File: src/rtl/fft_ctrl_if.sv
// -----------------------------------------------------------------------------
// fft_ctrl_if
//
// Purpose
//   Bundles the FFT sequencer's system handshake (start/busy/done) with its
//   RAM/ROM/butterfly-side strobes and addresses, so the controller and its
//   neighbours connect through a single port.
//
// Signals
//   start      : launch request (system -> controller)
//   busy       : high while a transform is in progress
//   done       : one-cycle completion pulse
//   rd_en      : read strobe for both ports of the working RAM
//   rd_addr_a  : port A read address (butterfly in1)
//   rd_addr_b  : port B read address (butterfly in2)
//   tw_addr    : twiddle ROM index j, ROM[j] = W_NFFT^j
//   wr_en      : write strobe for both RAM ports
//   wr_addr_a  : destination of butterfly out1
//   wr_addr_b  : destination of butterfly out2
//   stage      : current stage index (debug / datapath scaling select)
//
// Modports
//   master : the sequencer (drives everything except start)
//   slave  : system + datapath side (drives start, observes the rest)
// -----------------------------------------------------------------------------
interface fft_ctrl_if #(
    parameter int LOG2_NFFT = 5
);
    localparam int SW = $clog2(LOG2_NFFT) + 1;

    logic                 start;
    logic                 busy;
    logic                 done;
    logic                 rd_en;
    logic [LOG2_NFFT-1:0] rd_addr_a;
    logic [LOG2_NFFT-1:0] rd_addr_b;
    logic [LOG2_NFFT-2:0] tw_addr;
    logic                 wr_en;
    logic [LOG2_NFFT-1:0] wr_addr_a;
    logic [LOG2_NFFT-1:0] wr_addr_b;
    logic [SW-1:0]        stage;

    modport master (
        input  start,
        output busy,
        output done,
        output rd_en,
        output rd_addr_a,
        output rd_addr_b,
        output tw_addr,
        output wr_en,
        output wr_addr_a,
        output wr_addr_b,
        output stage
    );

    modport slave (
        output start,
        input  busy,
        input  done,
        input  rd_en,
        input  rd_addr_a,
        input  rd_addr_b,
        input  tw_addr,
        input  wr_en,
        input  wr_addr_a,
        input  wr_addr_b,
        input  stage
    );
endinterface

File: src/rtl/fft_ctrl.sv
// -----------------------------------------------------------------------------
// fft_ctrl
//
// Purpose
//   Sequencer for an in-place radix-2 decimation-in-time FFT. Walks every
//   stage s of an NFFT-point transform, issuing one butterfly per cycle:
//   a read-address pair plus twiddle index to the dual-port working RAM and
//   twiddle ROM, followed one cycle later by the matching write-back.
//   Input samples are expected in the RAM already in bit-reversed order.
//
// Ports
//   clk    : single clock, rising edge
//   rst_n  : asynchronous active-low reset
//   bus    : fft_ctrl_if.master (start in; busy/done, read/write strobes,
//            read/write addresses, twiddle index and stage out)
//
// Parameters
//   LOG2_NFFT : log2 of transform size, legal range 2..10
// -----------------------------------------------------------------------------
module fft_ctrl #(
    parameter int LOG2_NFFT = 5
) (
    input  logic         clk,
    input  logic         rst_n,
    fft_ctrl_if.master   bus
);

    localparam int AW = LOG2_NFFT;                 // RAM address width
    localparam int KW = LOG2_NFFT - 1;             // butterfly counter / twiddle width
    localparam int SW = $clog2(LOG2_NFFT) + 1;     // stage counter width

    localparam logic [KW-1:0] K_LAST = '1;                   // NFFT/2 - 1
    localparam logic [SW-1:0] S_LAST = SW'(LOG2_NFFT - 1);

    typedef enum logic [1:0] {
        ST_IDLE,
        ST_RUN,
        ST_GAP,
        ST_DONE
    } state_t;

    state_t        state_q, state_d;
    logic [SW-1:0] s_q, s_d;
    logic [KW-1:0] k_q, k_d;

    // Registered outputs and their next values
    logic          busy_q, busy_d;
    logic          done_q, done_d;
    logic          rd_en_q, rd_en_d;
    logic [AW-1:0] rd_addr_a_q, rd_addr_a_d;
    logic [AW-1:0] rd_addr_b_q, rd_addr_b_d;
    logic [KW-1:0] tw_addr_q, tw_addr_d;
    logic          wr_en_q;
    logic [AW-1:0] wr_addr_a_q;
    logic [AW-1:0] wr_addr_b_q;

    // -------------------------------------------------------------------------
    // Per-stage address candidates. Each stage has fixed shift amounts, so
    // every candidate is plain wiring on k; a final mux on the stage index
    // picks one. This avoids variable barrel shifters on the critical path.
    //   half = 2^s, pos = k mod half, grp = k >> s
    //   a    = grp*2*half + pos, b = a + half, tw = pos << (LOG2_NFFT-1-s)
    // -------------------------------------------------------------------------
    logic [LOG2_NFFT-1:0][AW-1:0] cand_a;
    logic [LOG2_NFFT-1:0][AW-1:0] cand_b;
    logic [LOG2_NFFT-1:0][KW-1:0] cand_tw;

    for (genvar gi = 0; gi < LOG2_NFFT; gi++) begin : g_stage
        localparam logic [KW-1:0] POS_MASK = KW'((1 << gi) - 1);
        localparam logic [AW-1:0] HALF     = AW'(1 << gi);

        logic [KW-1:0] pos;
        logic [KW-1:0] grp;

        assign pos = k_d & POS_MASK;
        assign grp = k_d >> gi;

        // pos < half, so OR-ing the fields is the same as adding them
        assign cand_a[gi]  = (AW'(grp) << (gi + 1)) | AW'(pos);
        assign cand_b[gi]  = cand_a[gi] | HALF;
        assign cand_tw[gi] = pos << (KW - gi);
    end

    // -------------------------------------------------------------------------
    // Next-state logic
    // -------------------------------------------------------------------------
    always_comb begin
        state_d = state_q;
        s_d     = s_q;
        k_d     = k_q;

        case (state_q)
            ST_IDLE: begin
                if (bus.start) begin
                    state_d = ST_RUN;
                    s_d     = '0;
                    k_d     = '0;
                end
            end
            ST_RUN: begin
                if (k_q == K_LAST) begin
                    state_d = ST_GAP;
                end else begin
                    k_d = k_q + 1'b1;
                end
            end
            ST_GAP: begin
                // One bubble lets the last write of this stage land before
                // the next stage can read that location.
                if (s_q == S_LAST) begin
                    state_d = ST_DONE;
                end else begin
                    state_d = ST_RUN;
                    s_d     = s_q + 1'b1;
                    k_d     = '0;
                end
            end
            ST_DONE: begin
                state_d = ST_IDLE;
            end
            default: begin
                state_d = ST_IDLE;
            end
        endcase
    end

    // -------------------------------------------------------------------------
    // Output decode from the next state, so every output is a flop and
    // reflects the state being entered on the same edge.
    // -------------------------------------------------------------------------
    always_comb begin
        rd_en_d     = (state_d == ST_RUN);
        busy_d      = (state_d == ST_RUN) || (state_d == ST_GAP);
        done_d      = (state_d == ST_DONE);
        rd_addr_a_d = '0;
        rd_addr_b_d = '0;
        tw_addr_d   = '0;

        if (rd_en_d) begin
            for (int i = 0; i < LOG2_NFFT; i++) begin
                if (s_d == SW'(i)) begin
                    rd_addr_a_d = cand_a[i];
                    rd_addr_b_d = cand_b[i];
                    tw_addr_d   = cand_tw[i];
                end
            end
        end
    end

    // -------------------------------------------------------------------------
    // State and output registers
    // -------------------------------------------------------------------------
    always_ff @(posedge clk or negedge rst_n) begin
        if (!rst_n) begin
            state_q     <= ST_IDLE;
            s_q         <= '0;
            k_q         <= '0;
            busy_q      <= 1'b0;
            done_q      <= 1'b0;
            rd_en_q     <= 1'b0;
            rd_addr_a_q <= '0;
            rd_addr_b_q <= '0;
            tw_addr_q   <= '0;
            wr_en_q     <= 1'b0;
            wr_addr_a_q <= '0;
            wr_addr_b_q <= '0;
        end else begin
            state_q     <= state_d;
            s_q         <= s_d;
            k_q         <= k_d;
            busy_q      <= busy_d;
            done_q      <= done_d;
            rd_en_q     <= rd_en_d;
            rd_addr_a_q <= rd_addr_a_d;
            rd_addr_b_q <= rd_addr_b_d;
            tw_addr_q   <= tw_addr_d;
            // RAM read latency is one cycle and the butterfly is
            // combinational, so write-back trails the read by one stage.
            wr_en_q     <= rd_en_q;
            wr_addr_a_q <= rd_addr_a_q;
            wr_addr_b_q <= rd_addr_b_q;
        end
    end

    assign bus.busy      = busy_q;
    assign bus.done      = done_q;
    assign bus.rd_en     = rd_en_q;
    assign bus.rd_addr_a = rd_addr_a_q;
    assign bus.rd_addr_b = rd_addr_b_q;
    assign bus.tw_addr   = tw_addr_q;
    assign bus.wr_en     = wr_en_q;
    assign bus.wr_addr_a = wr_addr_a_q;
    assign bus.wr_addr_b = wr_addr_b_q;
    assign bus.stage     = s_q;

endmodule

File: src/flat_wrapper.sv
// flat-port wrapper written by rule: the top's interface ports become plain ports
module fft_ctrl_flat 
#(
    parameter int LOG2_NFFT = 5
)
  (clk, rst_n, bus_start, bus_busy, bus_done, bus_rd_en, bus_rd_addr_a, bus_rd_addr_b, bus_tw_addr, bus_wr_en, bus_wr_addr_a, bus_wr_addr_b, bus_stage);
  fft_ctrl_if #(.LOG2_NFFT(LOG2_NFFT)) bus_i ();
  input  logic clk;
  input  logic rst_n;
  input wire logic [$bits(bus_i.start)-1:0] bus_start;
  output wire logic [$bits(bus_i.busy)-1:0] bus_busy;
  output wire logic [$bits(bus_i.done)-1:0] bus_done;
  output wire logic [$bits(bus_i.rd_en)-1:0] bus_rd_en;
  output wire logic [$bits(bus_i.rd_addr_a)-1:0] bus_rd_addr_a;
  output wire logic [$bits(bus_i.rd_addr_b)-1:0] bus_rd_addr_b;
  output wire logic [$bits(bus_i.tw_addr)-1:0] bus_tw_addr;
  output wire logic [$bits(bus_i.wr_en)-1:0] bus_wr_en;
  output wire logic [$bits(bus_i.wr_addr_a)-1:0] bus_wr_addr_a;
  output wire logic [$bits(bus_i.wr_addr_b)-1:0] bus_wr_addr_b;
  output wire logic [$bits(bus_i.stage)-1:0] bus_stage;
  assign bus_i.start = bus_start;
  assign bus_busy = bus_i.busy;
  assign bus_done = bus_i.done;
  assign bus_rd_en = bus_i.rd_en;
  assign bus_rd_addr_a = bus_i.rd_addr_a;
  assign bus_rd_addr_b = bus_i.rd_addr_b;
  assign bus_tw_addr = bus_i.tw_addr;
  assign bus_wr_en = bus_i.wr_en;
  assign bus_wr_addr_a = bus_i.wr_addr_a;
  assign bus_wr_addr_b = bus_i.wr_addr_b;
  assign bus_stage = bus_i.stage;
  fft_ctrl #(.LOG2_NFFT(LOG2_NFFT)) u_core (.clk(clk), .rst_n(rst_n), .bus(bus_i));
endmodule
File: config.mk
export PLATFORM = ihp-sg13g2
export DESIGN_NAME = fft_ctrl_flat
export DESIGN_NICKNAME = d
export VERILOG_FILES = /design/src/rtl/fft_ctrl_if.sv /design/src/rtl/fft_ctrl.sv /design/src/flat_wrapper.sv
export SDC_FILE = /design/constraint.sdc
export NUM_CORES = 1
export LEC_CHECK = 0
export BUFFER_PORTS_ARGS = -buffer_cell sg13g2_buf_2
export CAP_MARGIN = 20
export CORE_ASPECT_RATIO = 2
export CORE_UTILIZATION = 38
export DETAILED_ROUTE_END_ITERATION = 12
export PLACE_DENSITY = 0.62
export SETUP_SLACK_MARGIN = 0.1
export SLEW_MARGIN = 20
export SYNTH_ARGS = -nofsm -noshare
export SYNTH_HDL_FRONTEND = slang
export SYNTH_SLANG_ARGS = --single-unit
export TNS_END_PERCENT = 1
File: constraint.sdc
create_clock -name clk -period 1.6 [get_ports clk]
set_clock_uncertainty 0.05 [all_clocks]
set_input_delay 0.08 -clock clk [delete_from_list [all_inputs] [get_ports clk]]
set_output_delay 0.08 -clock clk [all_outputs]
set_load 0.1 [all_outputs]
# Word-level counts from Yosys, hierarchy flattened
# Index checks and enable logic that the tools add are counted.
[totals]
ff_bits = 38
[classes]
add_sub_neg = 2
n_eq_ne = 12
muxes = 28
bitwise = 3
n_reduce_logical = 3
[ops]
columns = ["operator", "count"]
rows = [
  ["$mux 5", 12],
  ["$mux 4", 10],
  ["$pmux 4 s3", 1],
  ["$add 4x1->4 const B", 2],
  ["$eq 2x2->1 const B", 4],
  ["$eq 4x2->1 const B", 2],
  ["$eq 4x3->1 const B", 2],
  ["$pmux 2 s4", 1],
  ["$pmux 4 s2", 1],
  ["$mux 2", 3],
  ["$or 5x1->5", 1],
  ["$or 5x2->5", 1],
  ["$or 5x3->5", 1],
  ["$eq 2x1->1 const B", 2],
  ["$eq 4x1->1 const B", 1],
  ["$eq 4x4->1 const B", 1],
  ["$logic_not 4->1", 1],
  ["$logic_not 2->1", 1],
  ["$logic_or 1x1->1", 1],
]

# Depth between registers and ports, before layout
# Gate-level depths: netlist of the first run.
[logic_depth]
depth_word = 10
mapped_depth = 8
mapped_depth_nobuf = 7

# Worst setup path before layout of the first run
# Ideal clock, no wire load.
[synth_path]
kind = "register to register"
from = "reg u_core.s_q[2], in the netlist u_core.bus.stage[2]"
to = "reg u_core.tw_addr_q[3], in the netlist u_core.bus.tw_addr[3]"
setup_time_ns = 0.139
arrival_ns = 1.526
setup_slack_ns = -0.114
path_stages_with_launch = 8
period_less_slack_ns = 1.714
path_cell_list = "dfrbpq_1 -> nor2b_2 -> nand2_2 -> a21oi_2 -> inv_4 -> nor4_2 -> a22oi_1 -> a221oi_1"
[synth_between]
elab_chain_len = 9
elab_cells_between_ends = 19
classes_between = "1 x add/sub; 6 x eq/ne; 12 x mux"
[synth_rtl]
columns = ["item", "line_no", "source"]
rows = [
  ["from (decl)", "fft_ctrl.sv:43", "logic [SW-1:0] s_q, s_d;"],
  ["from (signal assigned)", "fft_ctrl.sv:156", "s_q <= '0;"],
  ["from (signal assigned)", "fft_ctrl.sv:169", "s_q <= s_d;"],
  ["$eq 4x3->1 *", "fft_ctrl.sv:110", "if (s_q == S_LAST) begin"],
  ["$mux 4 *", "fft_ctrl.sv:110", ""],
  ["$pmux 4 s2 *", "fft_ctrl.sv:92", "case (state_q)"],
  ["net u_core.s_d[0]", "fft_ctrl.sv:43", ""],
  ["$eq 4x1->1", "fft_ctrl.sv:141", "if (s_d == SW'(i)) begin"],
  ["$mux 4 (3 in a row)", "fft_ctrl.sv:141", ""],
  ["$mux 4 *", "fft_ctrl.sv:141", ""],
  ["$mux 4 *", "fft_ctrl.sv:139", "if (rd_en_d) begin"],
  ["net u_core.tw_addr_d[3]", "fft_ctrl.sv:52", "logic [KW-1:0] tw_addr_q, tw_addr_d;"],
  ["to (signal assigned)", "fft_ctrl.sv:176", "tw_addr_q <= tw_addr_d;"],
  ["to (decl)", "fft_ctrl.sv:52", ""],
]
# Mark *: on every way through the listed nets, which the timed path passes. The rest lies on a longest branch.

# Final worst setup path of the first run
[layout_path]
from = "reg u_core.state_q[1]"
to = "reg u_core.tw_addr_q[3], in the netlist u_core.bus.tw_addr[3]"
[layout_between]
elab_chain_len = 8
elab_cells_between_ends = 19
classes_between = "8 x eq/ne; 10 x mux; 1 x reduce/logical"
[layout_rtl]
columns = ["item", "line_no", "source"]
rows = [
  ["from (decl)", "fft_ctrl.sv:42", "state_t state_q, state_d;"],
  ["from (signal assigned)", "fft_ctrl.sv:168", "state_q <= state_d;"],
  ["$eq 2x2->1 or $logic_not 2->1 (tied branches)", "fft_ctrl.sv:92", ""],
  ["$pmux 4 s2 *", "fft_ctrl.sv:92", ""],
  ["net u_core.s_d[0]", "fft_ctrl.sv:43", ""],
  ["$eq 4x1->1", "fft_ctrl.sv:141", ""],
  ["$mux 4 (3 in a row)", "fft_ctrl.sv:141", ""],
  ["$mux 4 *", "fft_ctrl.sv:141", ""],
  ["$mux 4 *", "fft_ctrl.sv:139", ""],
  ["net u_core.tw_addr_d[3]", "fft_ctrl.sv:52", ""],
]
# Marked as above.

==> results_dict.tcl, run 1 <==
set metrics [dict create \
    synth_common_cells "38 x dfrbpq_1, 14 x o21ai_1, 13 x nor2_1, 12 x a21oi_1, 12 x inv_1" \
    cap_violations 0 \
    fmax_mhz 697 \
    grt_usage 0.0545 \
    cts.path.max_buffers 2 \
    status "finished, final reports clean" \
    cts.clk_slew.worst_paths_ns 0.04 \
    wl_mm 5.74 \
    p_sw_uw 1700 \
    antenna_cells 0 \
    combPwrFrac 0.432 \
    syn_area_per_cell_sq_um 18.9 \
    cts_sinks 38 \
    p_leak_uw 0.263 \
    path_cells "or2_2, a21oi_1, a21oi_2, inv_4, nor4_2, buf_2, a22oi_1, a221oi_1" \
    fillers 453 \
    cp-end-kind "flop" \
    p_sw_frac 0.416 \
    ys_top_cells_by_area "dfrbpq_1 62%, o21ai_1 4.2%, a21oi_1 3.6%, nor2_1 3.1%, nand3_1 2.7%" \
    fin_setup_tns_ns 0 \
    clk-insertion-delay-late_ns 0.22 \
    pwr_density_cell_nw_per_um2 1130 \
    seqCellArea_sq_um 1870 \
    wl_metal2_mm 3.21 \
    cts-htree-levels 3 \
    syn_nets 162 \
    grt_max_degree 9 \
    via_per_inst 6.27 \
    cts_tree "done" \
    dp_hpwl_mm 4.42 \
    metal4_length_um 478 \
    slowest_delay_ns 0.23 \
    cts_hold_repair.buffers 0 \
    synth_cell_types 27 \
    ys_ff_latch 38 \
    period_share 0.897 \
    first_pass_iters 4 \
    synthCells 159 \
    criticalPathCategory "flop to flop" \
    synth_top_area_share 0.621 \
    taps 0 \
    drive_gt1_frac 0.283 \
    synthFlopType "dfrbpq_1" \
    drv_fanout 0 \
    min_period_ns 1.44 \
    r2r_setup_slack_ns 0.16 \
    antenna_found_initial 0 \
    die_w_um 97.8 \
    power_uw 4090 \
    cp.arrival_ns 1.46 \
    place.gp.congestion 0.469 \
    io_pins 35 \
    drt_iter0_markers 131 \
    synth_warnings 1 \
    core_sq_um 7550 \
    area_growth_pct 20.9 \
    relSlewSlack 0.889 \
    grt_pass1_vias 1313 \
    ant_nets 0 \
    vias 1418 \
    cp-start-kind "flop" \
    overflow 0 \
    hold_class "input port to asynchronous set/reset pin" \
    rsz0062_at_grt "yes" \
    dr_wl_metal3_mm 2.05 \
    p_clk_frac 0.113 \
    finalSetupViolCount 0 \
    rows 32 \
    final_hold_viol_count 0 \
    root_buffer "buf_4" \
    numCtsBuffers 9 \
    synth_largest_area_cell "dfrbpq_1" \
    crit_fanout 7 \
    start_util 0.397 \
    wire_per_inst_um 25.4 \
    worst_pin_slew_ns 0.278 \
    slowest_stage "dfrbpq_1" \
    drv_slew 0 \
    peakVddDrop_uv 9640 \
    drc 0 \
    portBuffers 34 \
    yosysMostFrequentCell "dfrbpq_1" \
    synthesis.area_sq_um 3000 \
    nNetsFinal 224 \
    grt_pass1_wl_mm 8.94 \
    die_h_um 161 \
    power_frac_seq 0.455 \
    die_area_sq_um 15700 \
    multi_input_area_sq_um 1030 \
    yosysSeqAreaShare 0.621 \
    p_int_uw 2390 \
    critPathRequiredTime_ns 1.62 \
]
-- worst max-delay path: cells and delay by family, from the launching register on --
family / cells / cell delay (ns)
simple gates: 2 / 0.26
compound gates: 4 / 0.52
flops: 1 / 0.23
buf+inv: 2 / 0.22
-- through the flow --
step,utilization,cells,hold WS (ns),area [sq um],setup WS (ns)
3_3_place_gp,0.447,204,0.144,3380,0.181
2_1_floorplan,-,159,0.127,3010,0.118
4_1_cts,0.474,223,0.0465,3580,0.103
5_1_grt,0.480,226,0.0320,3630,0.0734
6_report,0.480,226,0.0400,3630,0.165
3_5_place_dp,0.447,204,0.146,3380,0.122
-- area by class of cell --
type                    instances  area share
repair buffers                 54       0.128
flip-flops and latches         38       0.516
multi-input cells             104       0.284
clock inverters                 2     0.00300
inverters                      14      0.0240
clock buffers                  14      0.0460
-- metal layers --
| metal | part of all wire | track usage |
|---|---|---|
| Metal4 | 0.083 | 0.00153 |
| Metal2 | 0.56 | 0.160 |
| Metal3 | 0.36 | 0.0670 |
| Metal5 | 0.00052 | 0 |
-- flip-flops by register name, indices dropped and copies added, names as in the netlist, 2 cells and up --
register              cells
u_core.state_q            2
u_core.bus.stage          4
u_core.bus.wr_addr_a      5
u_core.bus.rd_addr_a      5
u_core.bus.rd_addr_b      5
u_core.bus.wr_addr_b      5
u_core.k_q                4
u_core.bus.tw_addr        4
-- final timing paths --
path / end / cells after the start / from
max in group asynchronous: u_core.bus.rd_addr_b[3] / 3 / rst_n
setup / recovery: u_core.bus.tw_addr[3] / 8 / u_core.state_q[1]
hold / removal: u_core.bus.rd_addr_a[0] / 1 / rst_n
setup reg to reg: u_core.bus.tw_addr[3] / 8 / u_core.state_q[1]
min in group clk: u_core.bus.busy / 3 / bus_start
hold reg to reg: u_core.bus.wr_addr_b[3] / 0 / u_core.bus.rd_addr_b[3]
-- timing repair --
action                                 4_1_cts  5_1_grt
setup buffers                                3        3
endpoints found under the hold margin        0        0
pin swaps                                    1        3
setup endpoints to repair                    2        8
resized for setup                            0        5
-- power groups by stage --
stage	clock [uW]	combinational, uW	sequential [uW]
final	464	1770	1860
after global routing	514	1870	1880
after CTS	476	1740	1860
after detailed placement	0	1740	1870
after global placement	0	1720	1870
after floorplan	0	476	2740
-- cell families after synthesis --
group	after synthesis	share of synthesized area
AO/OA/AOI/OAI	42	0.145
buffers and inverters	17	0.0424
flip-flops	38	0.621
multiplexers	1	0.00605
AND/OR/NAND/NOR	61	0.186
-- layout by cell type (no fill, tap or decap), drive strengths merged, types with 2 or more instances in the layout --
cell    synthesis  routed
buf             3      68
dfrbpq         38      38
inv            14      16
o21ai          14      14
a21oi          14      14
nor2           13      13
nand2          13      13
nand3           9       9
a22oi           7       7
nor2b           6       6
nand4           5       5
a21o            5       5
nand2b          4       4
nor3            3       3
and2            2       2
a221oi          2       2
nand3b          2       2
and3            2       2
No activity file was read; power rests on OpenSTA's default activity.
==> run 2, diff against run 1 <==
Settings changed: ABC_AREA set to 1, CORE_ASPECT_RATIO 2 to not set, CORE_UTILIZATION 38 to 43, PLACE_DENSITY 0.62 to 0.69, SLEW_MARGIN 20 to not set.
==> results_dict.tcl, run 2 <==
set metrics [dict create \
    drive_gt1_frac 0.298 \
    rows 21 \
    synthCells 158 \
    synth_common_cells "38 x dfrbpq_1, 29 x nand2_1, 16 x inv_1, 15 x nand3_1, 14 x nor2_1" \
    antenna_found_initial 0 \
    slowest_delay_ns 0.22 \
    grt_usage 0.0531 \
    drv_fanout 0 \
    dp_hpwl_mm 3.70 \
    final_common_cell "dfrbpq_1" \
    final_hold_viol_count 0 \
    area_growth_pct 17.6 \
    cp-start-kind "flop" \
    seqCellArea_sq_um 1870 \
    cap_violations 0 \
    syn_area_per_cell_sq_um 18.0 \
    synthFlopType "dfrbpq_1" \
    wire_per_inst_um 23.0 \
    period_share 0.829 \
    cts.clk_slew.worst_paths_ns 0.04 \
    place.gp.congestion 0.486 \
    start_util 0.444 \
    cts_setup_buffers 0 \
    antenna_cells 0 \
    relSlewSlack 0.874 \
    cts_sinks 38 \
    pwr_density_cell_nw_per_um2 502 \
    crit_top_cell "nand2_1" \
    cp.arrival_ns 1.37 \
    layout_common_cells "36 x dfrbpq_1, 34 x buf_2, 29 x nand2_1" \
    fillers 365 \
    grt_max_degree 9 \
    cts.path.max_buffers 2 \
    synth_cell_types 19 \
    synth_mux_area_frac 0 \
    synth_warnings 1 \
    vias 1224 \
    overflow 0 \
    grt_pass1_wl_mm 7.79 \
    die_w_um 116 \
    ys_ff_latch 38 \
    synthXorXnorAreaFrac 0 \
    root_buffer "buf_4" \
    multi_input_area_sq_um 858 \
    drc 0 \
    synth_comb_area_leader "simple AND/OR/NAND/NOR gates" \
    wl_mm 4.78 \
    drv_slew 0 \
    status "finished, final reports clean" \
    core_sq_um 6400 \
    slowest_stage "dfrbpq_1" \
    syn_nets 161 \
    ys_top_cells_by_area "dfrbpq_1 65%, nand2_1 7.4%, nand3_1 4.8%, nor2_1 3.6%, inv_1 3.1%" \
    yosysMostFrequentCell "dfrbpq_1" \
    finalSetupViolCount 0 \
    fin_util 0.522 \
    die_area_sq_um 13500 \
    numCtsBuffers 9 \
    synth_top_area_share 0.655 \
    synth_largest_area_cell "dfrbpq_1" \
    peakVddDrop_uv 7960 \
    io_pins 35 \
    fin_setup_tns_ns 0 \
    first_pass_iters 4 \
    ant_nets 0 \
    path_cells "inv_2, a21oi_1, nand2_1, nand2_1, nand2_1, nor2b_2, buf_4, nand2_1, nor2_1, nor2b_1, a21oi_1" \
    taps 0 \
    drt_iter0_markers 114 \
    min_period_ns 1.33 \
    nNetsFinal 211 \
    portBuffers 34 \
    cts_tree "done" \
    yosysSeqAreaShare 0.655 \
    clk-insertion-delay-late_ns 0.22 \
    p_leak_uw 0.207 \
    worst_pin_slew_ns 0.317 \
    via_per_inst 5.88 \
    rsz0062_at_grt "no" \
    hold_class "input port to asynchronous set/reset pin" \
    crit_fanout 8 \
    cts-htree-levels 3 \
    grt_pass1_vias 1210 \
    yosys.area_share.simple 0.247 \
    fmax_mhz 754 \
    criticalPathCategory "flop to flop" \
    synth_compound_area_frac 0.0523 \
    synthesis.area_sq_um 2840 \
    critPathRequiredTime_ns 1.65 \
    cp-end-kind "flop" \
    die_h_um 116 \
]
-- run 2: cells by family after synthesis --
group / count (synthesis)
buffers and inverters: 21
AO/OA/AOI/OAI: 16
flip-flops: 38
AND/OR/NAND/NOR: 83
-- run 2: path summary, 6_finish.rpt --
check	start	end	slack [ns]	cells after the start
max	u_core.state_q[1]	u_core.bus.rd_addr_b[3]	0.27	11
min in group clk	bus_start	u_core.bus.busy	0.08	3
max in group asynchronous	rst_n	u_core.bus.rd_addr_a[0]	0.99	3
min reg2reg	u_core.bus.rd_addr_a[0]	u_core.bus.wr_addr_a[0]	0.16	0
max reg2reg	u_core.state_q[1]	u_core.bus.rd_addr_b[3]	0.27	11
min	rst_n	u_core.k_q[3]	0.04	1
-- run 2: final cells by class --
type / instances / share of cell area
Clock buffer: 9 / 0.0391
Clock inverter: 2 / 0.00326
Multi-Input combinational cell: 99 / 0.257
Sequential cell: 38 / 0.558
Timing Repair Buffer: 41 / 0.110
Inverter: 19 / 0.0336
-- run 2: power by group --
group          switching, uW  total [uW]  internal [uW]
registers                  0        1250           1250
clock network            202         411            209
logic                   12.4        15.6           3.21
total                    214        1680           1460
-- run 2: timing repair --
action	in CTS	in global routing
endpoints found under the setup margin	0	8
gates resized for setup	0	5
hold buffers	0	0
-- run 2: routing by layer --
metal	global-route usage	up-vias	wire length, um
Metal1	-	634	-
Metal2	0.143	538	2550
Metal3	0.0752	52	1990
Metal4	0.00384	0	241
Metal5	0	-	0
-- run 2: stage by stage --
stage                     cell area [sq um]  worst slack, ns  cells  power [uW]  hold slack [ns]
after global routing                   3340            0.107    208        1730           0.0333
after global placement                 3180            0.324    197        1280            0.144
after detailed placement               3180            0.231    197        1280            0.146
final                                  3340            0.273    208        1680           0.0381
after floorplan                        2840            0.159    158        1270            0.127
after CTS                              3330            0.220    208        1690           0.0414
-- run 2: worst max-delay path: cells and delay by family, from the launching register on --
kind	cells	cell delay, ns
simple gates	7	0.56
buf+inv	2	0.22
flops	1	0.22
compound gates	2	0.14
==> run 3, diff against run 2 <==
Settings changed: ABC_AREA 1 to 0, PLACE_DENSITY 0.69 to 0.71.
Clock period 1.6 ns to 1.1 ns, I/O delays scaled along.
==> results_dict.tcl, run 3 (synthesis results as in run 1) <==
set metrics [dict create \
    criticalPathCategory "flop to flop" \
    cts.clk_slew.worst_paths_ns 0.04 \
    drt_iter0_markers 134 \
    drive_gt1_frac 0.295 \
    grt_usage 0.0640 \
    layout_setup_ws_ns -0.217 \
    core_sq_um 6590 \
    die_h_um 119 \
    drv_fanout 0 \
    first_pass_iters 4 \
    taps 0 \
    dr_wl_metal3_mm 2.60 \
    place_area_sq_um 3790 \
    rsz0062_at_grt "yes" \
    p_sw_frac 0.408 \
    power_frac_seq 0.422 \
    wl_metal2_mm 3.31 \
    cp-start-kind "flop" \
    die_area_sq_um 14000 \
    via_per_inst 5.74 \
    slowest_stage "dfrbpq_2" \
    slowest_delay_ns 0.21 \
    fmax_mhz 759 \
    wire_per_inst_um 22.1 \
    fin_area_sq_um 4120 \
    root_buffer "buf_4" \
    area_growth_pct 37.3 \
    cp-end-kind "flop" \
    p_int_uw 3770 \
    antenna_cells 0 \
    grt_pass1_vias 1518 \
    hold_class "input port to asynchronous set/reset pin" \
    io_pins 35 \
    fin_util 0.625 \
    crit_fanout 6 \
    clk-insertion-delay-late_ns 0.22 \
    cts_sinks 38 \
    antenna_found_initial 0 \
    status "finished, violations left" \
    layout_common_cells "66 x buf_1, 44 x buf_2, 32 x dfrbpq_1" \
    reg2regPathDepth 7 \
    critical_path.top_delay_family "simple AND/OR/NAND/NOR gates" \
    cap_violations 0 \
    peakVddDrop_uv 9790 \
    pwr_density_cell_nw_per_um2 1550 \
    grt_pass1_wl_mm 9.68 \
    final_hold_viol_count 0 \
    period_share 1.20 \
    p_clk_frac 0.104 \
    cts_tree "done" \
    vias 1612 \
    p_sw_uw 2600 \
    relSlewSlack 0.898 \
    portBuffers 34 \
    grt_max_degree 9 \
    drv_slew 0 \
    nNetsFinal 279 \
    metal4_length_um 315 \
    p_leak_uw 0.178 \
    violations "negative setup slack" \
    final_cells 281 \
    min_period_ns 1.32 \
    cts_hold_repair.buffers 0 \
    wl_mm 6.22 \
    finalSetupViolCount 14 \
    r2r_start "u_core.bus.stage[0]" \
    place_ws_ns -0.233 \
    start_util 0.455 \
    cp.arrival_ns 1.33 \
    final_common_cell "buf_1" \
    place.gp.congestion 0.495 \
    drc 0 \
    cts-htree-levels 3 \
    combPwrFrac 0.474 \
    cp_num_buf_inv 1 \
    hold_slack_ns 0.0173 \
    regToRegEndpoint "u_core.bus.tw_addr[3]" \
    die_w_um 119 \
    path_cells "and2_1, mux2_1, a22oi_1, nor4_2, buf_2, nand2_2, a221oi_1" \
    critPathRequiredTime_ns 1.11 \
    numCtsBuffers 9 \
    rows 21 \
    worst_pin_slew_ns 0.255 \
    dp_cells 259 \
    cts.path.max_buffers 2 \
    dp_hpwl_mm 4.82 \
    r2r_setup_slack_ns -0.22 \
    overflow 0 \
    ant_nets 0 \
]
[run 3: cell count changes in the layout (fill, tap and decap cells not counted), moves of 6 or more]
cell     delta
a22oi_1     +7
buf_1      +60
buf_2      +10
inv_1       -6
nand2_1    -19
nand3_1     -6
o21ai_1     +6
[run 3: worst max-delay path by stage]
stage          slack [ns]               endpoint  cells after the start           startpoint
3_3_place_gp        -0.17  u_core.bus.tw_addr[3]                      8    u_core.state_q[0]
3_5_place_dp        -0.23  u_core.bus.tw_addr[3]                      7  u_core.bus.stage[0]
6_report            -0.22  u_core.bus.tw_addr[3]                      7  u_core.bus.stage[0]
2_1_floorplan       -0.37  u_core.bus.tw_addr[3]                      7  u_core.bus.stage[2]
5_1_grt             -0.31  u_core.bus.tw_addr[1]                      8  u_core.bus.stage[2]
4_1_cts             -0.21  u_core.bus.tw_addr[3]                      7  u_core.bus.stage[0]
[run 3: what timing repair did]
item | CTS | global route
cloned | 0 | 0
setup buffers | 5 | 1
pin swaps | 9 | 4
setup endpoints to repair | 19 | 21
gates resized for setup | 9 | 15
[run 3: per-stage QoR]
| stage | power [uW] | TNS [ns] |
|---|---|---|
| 3_3_place_gp | 5480 | -1.84 |
| 5_1_grt | 6680 | -3.62 |
| 4_1_cts | 6230 | -2.29 |
| 2_1_floorplan | 4680 | -3.96 |
| 3_5_place_dp | 5520 | -2.43 |
| 6_report | 6370 | -2.20 |
[run 3: per-layer routing]
layer,GRT usage,vias up,share of wire
Metal1,-,822,-
Metal2,0.168,719,0.53
Metal3,0.0963,71,0.42
Metal4,0.000678,0,0.051
Metal5,0,-,0
[run 3: final cells by class]
| cell class | instances | area [sq um] |
|---|---|---|
| sequential | 38 | 1870 |
| clock buffer | 14 | 167 |
| timing repair buffer | 109 | 918 |
| clock inverter | 2 | 10.9 |
| multi-input combinational | 104 | 1050 |
| fill | 343 | 2470 |
| inverter | 14 | 102 |
[run 3: power groups by stage]
stage | combinational, uW | clock (uW) | sequential [uW]
final | 3020 | 663 | 2690
after global routing | 3200 | 749 | 2720
after CTS | 2860 | 684 | 2680
after detailed placement | 2810 | 0 | 2700
after global placement | 2780 | 0 | 2690
after floorplan | 692 | 0 | 3990
